===== src/rtl/vga_sync_controller_pkg.sv =====
// Shared types and default 640x480@60 timing for the VGA sync controller.
package vga_timing_pkg;

  typedef enum logic [1:0] {
    PH_ACTIVE,
    PH_FRONT,
    PH_SYNC,
    PH_BACK
  } axis_phase_e;

  typedef enum logic {
    HS_IDLE,
    HS_REQ
  } hs_state_e;

  localparam int unsigned CNT_W = 10;

  localparam int unsigned H_ACTIVE_DEF = 640;
  localparam int unsigned H_FP_DEF     = 16;
  localparam int unsigned H_SYNC_DEF   = 96;
  localparam int unsigned H_BP_DEF     = 48;

  localparam int unsigned V_ACTIVE_DEF = 480;
  localparam int unsigned V_FP_DEF     = 10;
  localparam int unsigned V_SYNC_DEF   = 2;
  localparam int unsigned V_BP_DEF     = 33;

  // Last index of an axis: total period minus one.
  function automatic int unsigned span_m1(input int unsigned active, input int unsigned fp,
                                          input int unsigned sync, input int unsigned bp);
    return active + fp + sync + bp - 1;
  endfunction

endpackage


===== src/rtl/vga_sync_controller_if.sv =====
// Raster outputs and frame-update handshake of the VGA sync controller.
// Optional VGA_FRAME_COUNT_EN adds the frame_count bus.
interface vga_sync_controller_if;

  logic [9:0] h_count;
  logic [9:0] v_count;
  logic       hsync;
  logic       vsync;
  logic       display_on;
  logic       line_start;
  logic       frame_req;
  logic       frame_ack;
  logic       frame_overrun;
`ifdef VGA_FRAME_COUNT_EN
  logic [7:0] frame_count;
`endif

  modport master (
`ifdef VGA_FRAME_COUNT_EN
    output frame_count,
`endif
    output h_count,
    output v_count,
    output hsync,
    output vsync,
    output display_on,
    output line_start,
    output frame_req,
    output frame_overrun,
    input  frame_ack
  );

  modport slave (
`ifdef VGA_FRAME_COUNT_EN
    input  frame_count,
`endif
    input  h_count,
    input  v_count,
    input  hsync,
    input  vsync,
    input  display_on,
    input  line_start,
    input  frame_req,
    input  frame_overrun,
    output frame_ack
  );

endinterface


===== src/rtl/vga_sync_controller_axis.sv =====
// One raster axis: position counter plus phase FSM and active-low sync decode.
//
//   state     | meaning
//   PH_ACTIVE | visible region, count 0..ACTIVE-1
//   PH_FRONT  | front porch
//   PH_SYNC   | sync pulse, sync_n low
//   PH_BACK   | back porch, ends at the last index where the axis wraps
module vga_axis_sequencer
  import vga_timing_pkg::*;
#(
  parameter int unsigned ACTIVE = H_ACTIVE_DEF,
  parameter int unsigned FP     = H_FP_DEF,
  parameter int unsigned SYNC   = H_SYNC_DEF,
  parameter int unsigned BP     = H_BP_DEF
) (
  input  logic              clk,
  input  logic              reset,
  input  logic              step,
  output logic [CNT_W-1:0]  count,
  output axis_phase_e       phase,
  output axis_phase_e       phase_next,
  output logic              sync_n,
  output logic              wrap
);

  localparam logic [CNT_W-1:0] END_ACTIVE = CNT_W'(ACTIVE - 1);
  localparam logic [CNT_W-1:0] END_FRONT  = CNT_W'(ACTIVE + FP - 1);
  localparam logic [CNT_W-1:0] END_SYNC   = CNT_W'(ACTIVE + FP + SYNC - 1);
  localparam logic [CNT_W-1:0] END_BACK   = CNT_W'(span_m1(ACTIVE, FP, SYNC, BP));

  logic [CNT_W-1:0] count_q, count_d;
  axis_phase_e      phase_q, phase_d;
  logic             sync_n_q, sync_n_d;

  // Advance position and phase on step; sync is decoded from the next phase so it stays registered.
  always_comb begin
    count_d = count_q;
    phase_d = phase_q;
    if (step) begin
      count_d = (count_q == END_BACK) ? '0 : count_q + CNT_W'(1);
      case (phase_q)
        PH_ACTIVE: if (count_q == END_ACTIVE) phase_d = PH_FRONT;
        PH_FRONT:  if (count_q == END_FRONT)  phase_d = PH_SYNC;
        PH_SYNC:   if (count_q == END_SYNC)   phase_d = PH_BACK;
        PH_BACK:   if (count_q == END_BACK)   phase_d = PH_ACTIVE;
        default:   phase_d = PH_BACK;
      endcase
    end
    sync_n_d = (phase_d != PH_SYNC);
  end

  // Reset parks the axis on its last index so the first step lands on 0.
  always_ff @(posedge clk) begin
    if (!reset) begin
      count_q  <= END_BACK;
      phase_q  <= PH_BACK;
      sync_n_q <= 1'b1;
    end else begin
      count_q  <= count_d;
      phase_q  <= phase_d;
      sync_n_q <= sync_n_d;
    end
  end

  assign count      = count_q;
  assign phase      = phase_q;
  assign phase_next = phase_d;
  assign sync_n     = sync_n_q;
  assign wrap       = (count_q == END_BACK);

endmodule


===== src/rtl/vga_sync_controller.sv =====
// VGA raster timing with a vblank frame-update handshake toward game logic.
// Optional VGA_FRAME_COUNT_EN adds an 8-bit frame counter on the interface.
//
//   state   | meaning
//   HS_IDLE | no request outstanding
//   HS_REQ  | frame_req high, waiting for frame_ack before the raster wraps
module vga_sync_controller
  import vga_timing_pkg::*;
#(
  parameter int unsigned H_ACTIVE = H_ACTIVE_DEF,
  parameter int unsigned H_FP     = H_FP_DEF,
  parameter int unsigned H_SYNC   = H_SYNC_DEF,
  parameter int unsigned H_BP     = H_BP_DEF,
  parameter int unsigned V_ACTIVE = V_ACTIVE_DEF,
  parameter int unsigned V_FP     = V_FP_DEF,
  parameter int unsigned V_SYNC   = V_SYNC_DEF,
  parameter int unsigned V_BP     = V_BP_DEF
) (
  input  logic                  pixel_clk,
  input  logic                  reset,
  input  logic                  enable,
  vga_sync_controller_if.master vif
);

  axis_phase_e h_phase, h_phase_next;
  axis_phase_e v_phase, v_phase_next;
  logic        h_wrap, v_wrap;
  logic        v_step, frame_wrap, enter_vblank;

  hs_state_e   hs_state_q, hs_state_d;
  logic        frame_req_q, frame_req_d;
  logic        frame_overrun_q, frame_overrun_d;
  logic        display_on_q, display_on_d;
  logic        line_start_q, line_start_d;

  assign v_step       = enable & h_wrap;
  assign frame_wrap   = v_step & v_wrap;
  assign enter_vblank = (v_phase == PH_ACTIVE) && (v_phase_next == PH_FRONT);

  vga_axis_sequencer #(
    .ACTIVE (H_ACTIVE),
    .FP     (H_FP),
    .SYNC   (H_SYNC),
    .BP     (H_BP)
  ) u_h_axis (
    .clk        (pixel_clk),
    .reset      (reset),
    .step       (enable),
    .count      (vif.h_count),
    .phase      (h_phase),
    .phase_next (h_phase_next),
    .sync_n     (vif.hsync),
    .wrap       (h_wrap)
  );

  vga_axis_sequencer #(
    .ACTIVE (V_ACTIVE),
    .FP     (V_FP),
    .SYNC   (V_SYNC),
    .BP     (V_BP)
  ) u_v_axis (
    .clk        (pixel_clk),
    .reset      (reset),
    .step       (v_step),
    .count      (vif.v_count),
    .phase      (v_phase),
    .phase_next (v_phase_next),
    .sync_n     (vif.vsync),
    .wrap       (v_wrap)
  );

  // Handshake: raise at vblank entry, drop on ack, or drop with an overrun pulse at the raster wrap.
  always_comb begin
    hs_state_d      = hs_state_q;
    frame_overrun_d = frame_overrun_q;
    if (enable) begin
      frame_overrun_d = 1'b0;
      case (hs_state_q)
        HS_IDLE: begin
          if (enter_vblank) hs_state_d = HS_REQ;
        end
        HS_REQ: begin
          if (vif.frame_ack) begin
            hs_state_d = HS_IDLE;
          end else if (frame_wrap) begin
            hs_state_d      = HS_IDLE;
            frame_overrun_d = 1'b1;
          end
        end
        default: hs_state_d = HS_IDLE;
      endcase
    end
    frame_req_d = (hs_state_d == HS_REQ);
  end

  // Video flags are computed from the next position so they line up with the registered counters.
  always_comb begin
    display_on_d = (h_phase_next == PH_ACTIVE) && (v_phase_next == PH_ACTIVE);
    line_start_d = line_start_q;
    if (enable) line_start_d = (h_phase == PH_BACK) && (h_phase_next == PH_ACTIVE);
  end

  // Handshake and flag registers; reset aborts a pending request silently.
  always_ff @(posedge pixel_clk) begin
    if (!reset) begin
      hs_state_q      <= HS_IDLE;
      frame_req_q     <= 1'b0;
      frame_overrun_q <= 1'b0;
      display_on_q    <= 1'b0;
      line_start_q    <= 1'b0;
    end else begin
      hs_state_q      <= hs_state_d;
      frame_req_q     <= frame_req_d;
      frame_overrun_q <= frame_overrun_d;
      display_on_q    <= display_on_d;
      line_start_q    <= line_start_d;
    end
  end

  assign vif.frame_req     = frame_req_q;
  assign vif.frame_overrun = frame_overrun_q;
  assign vif.display_on    = display_on_q;
  assign vif.line_start    = line_start_q;

`ifdef VGA_FRAME_COUNT_EN
  logic [7:0] frame_count_q, frame_count_d;

  // Count raster wraps; free-running 8-bit rollover.
  always_comb begin
    frame_count_d = frame_count_q;
    if (frame_wrap) frame_count_d = frame_count_q + 8'd1;
  end

  // Frame counter register.
  always_ff @(posedge pixel_clk) begin
    if (!reset) frame_count_q <= 8'd0;
    else        frame_count_q <= frame_count_d;
  end

  assign vif.frame_count = frame_count_q;
`endif

endmodule

===== src/flat_wrapper.sv =====
// flat-port wrapper written by rule: the top's interface ports become plain ports
module vga_sync_controller_flat import vga_timing_pkg::*;
#(
  parameter int unsigned H_ACTIVE = H_ACTIVE_DEF,
  parameter int unsigned H_FP     = H_FP_DEF,
  parameter int unsigned H_SYNC   = H_SYNC_DEF,
  parameter int unsigned H_BP     = H_BP_DEF,
  parameter int unsigned V_ACTIVE = V_ACTIVE_DEF,
  parameter int unsigned V_FP     = V_FP_DEF,
  parameter int unsigned V_SYNC   = V_SYNC_DEF,
  parameter int unsigned V_BP     = V_BP_DEF
)
  (pixel_clk, reset, enable, vif_h_count, vif_v_count, vif_hsync, vif_vsync, vif_display_on, vif_line_start, vif_frame_req, vif_frame_overrun, vif_frame_ack);
  vga_sync_controller_if vif_i ();
  input  logic pixel_clk;
  input  logic reset;
  input  logic enable;
  output wire logic [$bits(vif_i.h_count)-1:0] vif_h_count;
  output wire logic [$bits(vif_i.v_count)-1:0] vif_v_count;
  output wire logic [$bits(vif_i.hsync)-1:0] vif_hsync;
  output wire logic [$bits(vif_i.vsync)-1:0] vif_vsync;
  output wire logic [$bits(vif_i.display_on)-1:0] vif_display_on;
  output wire logic [$bits(vif_i.line_start)-1:0] vif_line_start;
  output wire logic [$bits(vif_i.frame_req)-1:0] vif_frame_req;
  output wire logic [$bits(vif_i.frame_overrun)-1:0] vif_frame_overrun;
  input wire logic [$bits(vif_i.frame_ack)-1:0] vif_frame_ack;
  assign vif_h_count = vif_i.h_count;
  assign vif_v_count = vif_i.v_count;
  assign vif_hsync = vif_i.hsync;
  assign vif_vsync = vif_i.vsync;
  assign vif_display_on = vif_i.display_on;
  assign vif_line_start = vif_i.line_start;
  assign vif_frame_req = vif_i.frame_req;
  assign vif_frame_overrun = vif_i.frame_overrun;
  assign vif_i.frame_ack = vif_frame_ack;
  vga_sync_controller #(.H_ACTIVE(H_ACTIVE), .H_FP(H_FP), .H_SYNC(H_SYNC), .H_BP(H_BP), .V_ACTIVE(V_ACTIVE), .V_FP(V_FP), .V_SYNC(V_SYNC), .V_BP(V_BP)) u_core (.pixel_clk(pixel_clk), .reset(reset), .enable(enable), .vif(vif_i));
endmodule

===== config.mk =====
export PLATFORM = asap7
export DESIGN_NAME = vga_sync_controller_flat
export DESIGN_NICKNAME = d
export VERILOG_FILES = /design/src/rtl/vga_sync_controller_pkg.sv /design/src/rtl/vga_sync_controller_if.sv /design/src/rtl/vga_sync_controller_axis.sv /design/src/rtl/vga_sync_controller.sv /design/src/flat_wrapper.sv
export SDC_FILE = /design/constraint.sdc
export NUM_CORES = 1
export LEC_CHECK = 0
export ABC_CLOCK_PERIOD_IN_PS = 600
export BUFFER_PORTS_ARGS = -buffer_cell BUFx2_ASAP7_75t_R
export CAP_MARGIN = 20
export CORE_MARGIN = 1.2
export CORE_UTILIZATION = 35
export CORNER = WC
export DETAILED_ROUTE_END_ITERATION = 7
export PLACE_DENSITY = 0.61
export SYNTH_ARGS = -nofsm -noshare
export SYNTH_HDL_FRONTEND = slang
export SYNTH_HIERARCHICAL = 1
export SYNTH_MINIMUM_KEEP_SIZE = 0
export SYNTH_SLANG_ARGS = --single-unit
export TNS_END_PERCENT = 10

===== constraint.sdc =====
# times in ps, capacitances in fF
create_clock -name pixel_clk -period 600 [get_ports pixel_clk]
set_clock_uncertainty 5 [all_clocks]
set_input_delay 30 -clock pixel_clk [delete_from_list [all_inputs] [get_ports pixel_clk]]
set_output_delay 30 -clock pixel_clk [all_outputs]
set_load 2 [all_outputs]

==> metrics, run 1 <==
status finished clean; vias in the first global route 1629; Layout Area Growth over Synthesis 20.2%; Routed wire per std cell roughly 1.5 µm; startpoint types register; core area approximately 66 µm²; WP data arrival 594 ps; Slew HR around three fifths; Skew-Pair Late Insertion Delay roughly 76 ps; Die Height ~11 µm; RSZ-0062 raised after global routing no; Post-Syn Instances around 200; CTS Buf Count 5; Root Driver BUFx2; Synth Cell Area ~24 µm²; Pleak 370 nW; CTS Sinks 30; H-tree Lvls 2; GRT overflow 0; post-CTS setup buffers 0; die area roughly 110 µm²; CTS Buffer Depth 2; IO Pins 30; syn nets approximately 200; PortBufs 29; initial core utilization a little over a third; clk slew on worst S/H paths 49 ps; WL M3 roughly 210 µm; DRT M2 WL about 180 µm; Gate power share 29.0%; Hold Violations, Final 0; Worst-Margin Slew approximately 120 ps; RR Startpoint u_core/u_h_axis/count[7]; endpoint class of the critical path register; setup violators final 0; GRT Total Usage between 4 and 5%; HPWL Detailed between 300 and 400 µm; register area share after synthesis between 30% and 40%; total design power roughly 0.00015 W; drt pass-1 iters 4; Seq. cell area 8.75 µm²; Netlist cell types 34; 1st-iter DRT viols slightly below 80; drc violations 0; fillcell total ~350; Synthesis Warnings 35; Min-Delay Startpoint vif_frame_ack; wire length of the first global-routing pass between 700 and 800 µm; CTS tree built; worst reg2reg path depth 9; P_sw around 0.000043 W; DR vias/cell slightly above 6; Multi-input gate area 12.7 µm²; # rows 30; maxcap violations 0; share of cells above drive strength 1 about a third; wire length on M4 ~34 µm; final worst path period need roughly 540 ps; Die X about 11 µm; GP Congestion roughly 0.51; worst vdd ir between 1000 and 1500 µV; Tcrit/Tclk final between 90% and 100%; final wirelength 445 µm; Cell Pwr Density a little over 5000 nW/µm²; Critical Path Source u_core/u_h_axis/count[7]; largest net degree at the start of global routing 19; clock share of power a little under a third; final net count 238; crit path kind register to register; setup TNS 0 ps; placed insts between 200 and 300; most common flop cell mapped by yosys DFFHQNx1; number of synthesized register bits 30; final slew viol count 0; CP max FO 5; Data required, critical path between 600 and 700 ps; Async S/R FF share, synth 0%; remaining antenna violation count 0; Cell Int Power around 0.00010 W; Fmax about 1.8 GHz; syn avg cell area 0.122 µm²; final std cells w/o fill around 300; Worst Hold Class input port to register; sw frac between 20% and 30%; fraction of power consumed by sequential logic about two fifths; Worst Hold Depth 4; DR vias roughly 1800; diode count 0
## placed cells by master, fill, tap and decap left out, types with 8 or more instances in the layout
master,netlist,final
DFFHQNx1,30,30
INVx1,38,38
NAND2x1,10,10
AND2x2,8,8
BUFx2,2,41
OR3x1,9,9
AND4x1,9,9
AND3x1,11,11
AO21x1,10,10
NOR2x1,9,9
## flip-flops by register name (all words and copies together) (netlist names)
signal,cells
u_core/vif.frame_overrun,1
u_core/u_h_axis/phase,2
u_core/vif.frame_req,1
u_core/vif.line_start,1
u_core/u_v_axis/count,10
u_core/u_h_axis/count,10
u_core/u_h_axis/sync_n,1
u_core/u_v_axis/sync_n,1
u_core/u_v_axis/phase,2
u_core/vif.display_on,1
## power groups by stage
stage	combinational, W	sequential (W)	clock (W)
after detailed placement	0.0000421	0.0000601	0
final	0.0000420	0.0000581	0.0000448
after CTS	0.0000422	0.0000581	0.0000454
after global placement	0.0000420	0.0000603	0
after floorplan	0.0000358	0.0000601	0
after global routing	0.0000446	0.0000585	0.0000467
## synth_stat cells, drive strengths merged, types with 3 or more instances
cell type / count / share of area (%)
AND2: 8 / 2.9
AND3: 11 / 4.0
AND4: 11 / 4.8
AO21: 11 / 4.1
AOI21: 4 / 1.9
BUF: 6 / 2.8
DFFHQN: 30 / 37
INV: 40 / 7.4
NAND2: 10 / 3.7
NOR2: 9 / 3.3
OA21: 4 / 1.7
OA211: 3 / 1.5
OAI21: 5 / 2.4
OR2: 6 / 2.6
OR3: 9 / 3.3
OR4: 8 / 3.5
OR5: 6 / 3.0
XNOR2: 8 / 5.4
## metal layers
metal,vias up,GRT usage [%],part of all wire (%)
M3,94,9.69,47
M1,737,-,-
M6,0,0,0
M5,0,2.05,4.5
M2,933,10.4,40
M7,-,0,0
M4,28,1.90,7.6
## worst paths after layout
check | to | slack, ps
worst max-delay path | u_core/u_v_axis/count[8] | 58
worst min-delay path | u_core/vif.frame_req | 6
worst max register to register | u_core/u_v_axis/count[8] | 58
worst min register to register | u_core/u_v_axis/count[3] | 91
## area by class of cell
class / count / share of cell area (%)
sequential: 30 / 30.4
clock buffer: 8 / 3.90
tap: 60 / 6.08
multi-input combinational: 121 / 44.3
inverter: 40 / 6.18
timing repair buffer: 36 / 9.12
## critical path: stages, from the launching register on
cell and delay (ps):
DFFHQNx1 109, INVx2 32, OR5x1 76, NOR2x1 30, AND2x2 44, INVx1 20
OR4x1 74, OR3x1 58, XNOR2x2 46, AND2x2 27
## timing repair
action                                  4_1_cts  5_1_grt
hold endpoints to repair                      0        2
resized for setup                             0        0
endpoints found under the setup margin        0        0
hold buffers                                  0        1
## through the flow
stage | cell area, µm² | setup WS, ps | utilization [%] | hold WS, ps
finish | 28.8 | 58.0 | 43.3 | 6.45
global route | 28.8 | 38.9 | 43.3 | 2.89
CTS | 28.7 | 60.0 | 43.2 | 0.565
detailed placement | 27.6 | 64.7 | 41.5 | 89.1
global placement | 27.6 | 72.8 | 41.5 | 90.5
floorplan | 23.9 | 60.0 | - | 18.3
## cells by family (layout without fill, tap and decap cells)
| group | Yosys count | after routing | share of synthesized area (%) |
|---|---|---|---|
| flip-flops | 30 | 30 | 36.5 |
| AND/OR/NAND/NOR | 82 | 82 | 33.3 |
| XOR/XNOR | 9 | 9 | 6.09 |
| buffers and inverters | 46 | 84 | 10.2 |
| AO/OA/AOI/OAI | 30 | 30 | 13.8 |
Power figures use the tool's default switching activity.
==> run 2, diff against run 1 <==
- CTS_BUF_LIST: unset -> BUFx4_ASAP7_75t_R
==> metrics, run 2 (synthesized netlist as in run 1, its figures left out) <==
HPWL Detailed approximately 340 µm; wire length of the first global-routing pass about 700 µm; crit-path cells INVx2, OR5x1, NOR2x1, AND2x2, INVx1, OR4x1, OR3x1, XNOR2x2, AND2x2; H-tree Lvls 2; IO Pins 30; Layout Area Growth over Synthesis 18.2%; CTS Sinks 30; maxcap violations 0; r2r setup slk approximately 64 ps; commonest non-fill, non-tap cell in the layout INVx1; Worst Hold Class input port to register; vias in the first global route 1638; Worst-Margin Slew approximately 120 ps; Slowest cell on crit path DFFHQNx1; final worst path period need approximately 540 ps; GRT busiest layer M2; GP Congestion around 0.51; clk slew on worst S/H paths 31 ps; DR vias ~1800; final slew viol count 0; hold buffer count at CTS 0; placed insts 286; # rows 30; logic depth of the worst setup path including buffers 9; largest net degree at the start of global routing 19; Final Cell Area about 28 µm²; Hold Violations, Final 0; Root Driver BUFx4; crit path capture u_core/u_v_axis/count[8]; DR vias/cell around 6; status finished clean; Slew HR between 60% and 70%; GR Util M3 approximately 9.9%; Cell Pwr Density around 4600 nW/µm²; CTS Buf Count 5; final net count between 200 and 250; core area around 66 µm²; critical path's top delay family simple AND/OR/NAND/NOR gates; CP max FO 5; slowest stage delay, CP between 100 and 150 ps; worst vdd ir about 1100 µV; final std cells w/o fill a little under 300; Post-CTS Resized 0; diode count 0; DRT M2 WL ~180 µm; RSZ-0062 raised after global routing no; M4 usage ~1.8%; Data required, critical path ~660 ps; setup TNS 0 ps; startpoint types register; wire length on M4 between 30 and 40 µm; Tcrit/Tclk final about 89%; setup violators final 0; initial core utilization ~36%; drc violations 0; CP dominant cell by count AND2x2; Die Height 10.7 µm; worst reg2reg path depth 9; endpoint class of the critical path register; Routed wire per std cell around 1.5 µm; final wirelength 446 µm; drt pass-1 iters 3; Critical Path Source u_core/u_h_axis/count[7]; remaining antenna violation count 0; CTS Buffer Depth 2; share of cells above drive strength 1 34.2%; 1st-iter DRT viols just under 70; CTS tree built; WL M3 roughly 210 µm; GRT Total Usage 4.94%; crit path kind register to register; Pleak 359 nW; Fmax 1.87 GHz; Hold WS 3.82 ps; fillcell total 356; die area 114 µm²; CP bufs+invs 2; Skew-Pair Late Insertion Delay around 78 ps; post-CTS setup buffers 0; Worst Slack Setup Final between 60 and 70 ps; Placement Cell Area between 20 and 30 µm²; RR Startpoint u_core/u_h_axis/count[7]; Die X about 11 µm; most frequent cells in the layout INVx1, BUFx2, DFFHQNx1; WP data arrival 591 ps; reg2reg end u_core/u_v_axis/count[8]; M2 Use GR 10.3%; GRT overflow 0; worst slack, placed approximately 65 ps; PortBufs 29
-- run 2: cell type report --
class                   instances  area [µm²]  area share (%)
clock buffers                   5       0.510            1.80
clock inverters                 3       0.204           0.722
inverters                      40        1.78            6.29
multi-input cells             121        12.7            45.1
flip-flops and latches         30        8.75            30.9
well taps                      60        1.75            6.19
repair buffers                 35        2.55            9.02
-- run 2: per-stage QoR --
step | power (W) | utilization (%)
after floorplan | 0.0000959 | -
after CTS | 0.000132 | 42.5
after global routing | 0.000135 | 42.5
final | 0.000131 | 42.5
after detailed placement | 0.000102 | 41.5
after global placement | 0.000102 | 41.5
-- run 2: worst min-delay path by stage --
stage	cells past startpoint	to	from	slack [ps]
6_report	2	u_core/u_h_axis/count[0]	reset	4
3_3_place_gp	1	u_core/u_v_axis/count[3]	u_core/u_v_axis/count[3]	91
3_5_place_dp	1	u_core/u_v_axis/count[3]	u_core/u_v_axis/count[3]	89
4_1_cts	2	u_core/u_h_axis/count[0]	reset	5
2_1_floorplan	1	u_core/u_h_axis/count[0]	reset	18
5_1_grt	2	u_core/u_h_axis/count[0]	reset	4
-- run 2: worst register-to-register path, delay by kind of cell (launching register included) --
kind / cells / stage delay, ps
buffers and inverters: 2 / 52
xor gates and xnor gates: 1 / 45
DFF: 1 / 104
and+or+nand+nor: 6 / 312
-- run 2: report_power, final --
group / total (W) / switching [W] / internal, W / leakage [nW]
clock: 0.0000303 / 0.0000172 / 0.0000131 / 11.1
combinational: 0.0000419 / 0.0000217 / 0.0000200 / 259
sequential: 0.0000584 / 0.00000442 / 0.0000539 / 88.7
total: 0.000131 / 0.0000433 / 0.0000870 / 359
-- run 2: routing by layer --
layer  share of wire (%)  vias up
M1                     -      735
M2                    40      928
M3                    48       74
M4                   7.2       25
M5                   4.5        0
M6                     0        0
M7                     0        -
==> run 3, diff against run 2 <==
- ABC_CLOCK_PERIOD_IN_PS: 600 -> 470
- CORE_UTILIZATION: 35 -> 41
- PLACE_DENSITY: 0.61 -> 0.71
- REMOVE_ABC_BUFFERS: unset -> 1
- clock period: 600 -> 470 ps (I/O delays scaled with it)
==> metrics, run 3 (synthesized netlist as in run 1, its figures left out) <==
placed insts a little over 300; status finished with violations; Layout Area Growth over Synthesis 27.7%; Gate power share 37.0%; GP Congestion roughly 0.55; CP bufs+invs 1; maxcap violations 0; final slew viol count 0; critical path's top delay family simple AND/OR/NAND/NOR gates; clock share of power between 20% and 30%; WP data arrival around 530 ps; GRT Total Usage under 10%; total design power 0.000178 W; Slowest cell on crit path DFFHQNx1; DR vias ~1900; core area roughly 55 µm²; RR Startpoint u_core/u_h_axis/count[2]; most frequent cells in the layout BUFx2, INVx1, DFFHQNx1; violated checks negative setup slack; reg2reg end u_core/vif.line_start; RSZ-0062 raised after global routing yes; crit path kind register to register; setup violators final 2; CTS tree built; largest net degree at the start of global routing 19; endpoint class of the critical path register; Cell Int Power between 0.0001 and 0.00015 W; final net count ~270; CTS Sinks 30; Worst Slack Setup Final -2.07 ps; commonest non-fill, non-tap cell in the layout BUFx2; final wirelength 467 µm; slowest stage delay, CP 83 ps; Pleak 411 nW; die area slightly above 100 µm²; # rows 27; Data required, critical path 523 ps; Worst Hold Class input port to register; Min-Delay Startpoint reset; Slew HR 62.0%; startpoint types register; remaining antenna violation count 0; Worst Hold Depth 3; fillcell total between 300 and 400; Hold Violations, Final 0; GRT overflow 0; PortBufs 29; Tcrit/Tclk final 100%; Routed wire per std cell roughly 1.5 µm; fraction of power consumed by sequential logic between 40 and 50%; Worst-Margin Slew about 120 ps; Multi-input gate area 12.9 µm²; clk slew on worst S/H paths approximately 28 ps; Fmax 2.12 GHz; Skew-Pair Late Insertion Delay slightly below 80 ps; DR vias/cell 6.01; worst reg2reg path depth 8; diode count 0; CTS Buffer Depth 2; final std cells w/o fill ~320; Root Driver BUFx4; final worst path period need 472 ps; CP max FO 3; hold path endpoint u_core/u_h_axis/count[3]; sw frac between 30% and 40%; vias in the first global route approximately 1800; r2r setup slk -2 ps; initial core utilization between 40% and 50%; Die X ~10 µm; worst vdd ir 1840 µV; 1st-iter DRT viols 32; drc violations 0; IO Pins 30; P_sw ~0.000056 W; crit-path cells BUFx3, OR2x2, OR3x1, OR5x1, OA211x2, NOR2x1, AND4x2, OA21x2; HPWL Detailed 369 µm; wire length of the first global-routing pass between 700 and 800 µm; Die Height about 10 µm; CTS Buf Count 5; Seq. cell area 8.75 µm²; Cell Pwr Density between 5000 and 6000 nW/µm²; drt pass-1 iters 2; H-tree Lvls 2; share of cells above drive strength 1 a little over two fifths
-- run 3: cell count changes in the layout (fill, tap and decap cells not counted), sizes merged --
cell	before	now
INV	43	42
BUF	40	71
-- run 3: metal layers --
metal | wire (µm) | vias up | track usage (%)
M7 | 0 | - | 0
M6 | 0 | 0 | 0
M5 | 13 | 0 | 1.64
M4 | 38 | 20 | 2.68
M3 | 235 | 93 | 12.5
M2 | 180 | 1004 | 12.6
M1 | - | 795 | -
-- run 3: worst max-delay path by stage --
| stage | startpoint | endpoint | cells after the start |
|---|---|---|---|
| after floorplan | u_core/u_h_axis/count[5] | u_core/u_v_axis/count[8] | 9 |
| after global placement | u_core/u_h_axis/count[5] | u_core/u_v_axis/count[8] | 9 |
| after detailed placement | u_core/u_h_axis/count[5] | u_core/u_v_axis/count[8] | 9 |
| after CTS | u_core/u_h_axis/count[5] | u_core/vif.line_start | 8 |
| after global routing | u_core/u_h_axis/count[7] | u_core/u_v_axis/count[8] | 9 |
| final | u_core/u_h_axis/count[2] | u_core/vif.line_start | 8 |
-- run 3: tightest hold or removal path: stages --
cell,delay (ps)
BUFx2,19
BUFx2,59
NAND2x1,23
-- run 3: layout make-up --
| type | instances | share of cell area (%) |
|---|---|---|
| tap | 54 | 5.15 |
| sequential | 30 | 28.6 |
| clock buffer | 6 | 2.00 |
| clock inverter | 2 | 0.381 |
| timing repair buffer | 65 | 15.9 |
| multi-input combinational | 121 | 42.1 |
| inverter | 40 | 5.87 |
-- run 3: what timing repair did --
item	4_1_cts	5_1_grt
endpoints found under the setup margin	4	7
hold buffers	1	1
gates resized for setup	2	4
pin swaps	0	8
hold endpoints to repair	2	1
setup buffers	0	2
-- run 3: per-stage QoR --
stage / hold slack (ps) / TNS (ps) / util (%) / instance area, µm² / setup WS [ps]
6_report: 21.3 / -3.65 / 55.5 / 30.6 / -2.07
5_1_grt: 23.0 / -65.2 / 55.5 / 30.6 / -18.0
3_5_place_dp: 85.9 / -31.9 / 53.3 / 29.4 / -12.2
2_1_floorplan: 9.42 / -387 / - / 23.3 / -87.8
4_1_cts: 1.43 / -10.2 / 54.9 / 30.3 / -6.75
3_3_place_gp: 85.1 / -15.5 / 53.3 / 29.4 / -6.42
-- run 3: power by group through the flow --
stage / sequential (W) / clock (W) / combinational, W
2_1_floorplan: 0.0000773 / 0 / 0.0000403
3_3_place_gp: 0.0000757 / 0 / 0.0000629
3_5_place_dp: 0.0000757 / 0 / 0.0000630
4_1_cts: 0.0000734 / 0.0000395 / 0.0000639
5_1_grt: 0.0000740 / 0.0000415 / 0.0000699
6_report: 0.0000735 / 0.0000388 / 0.0000661
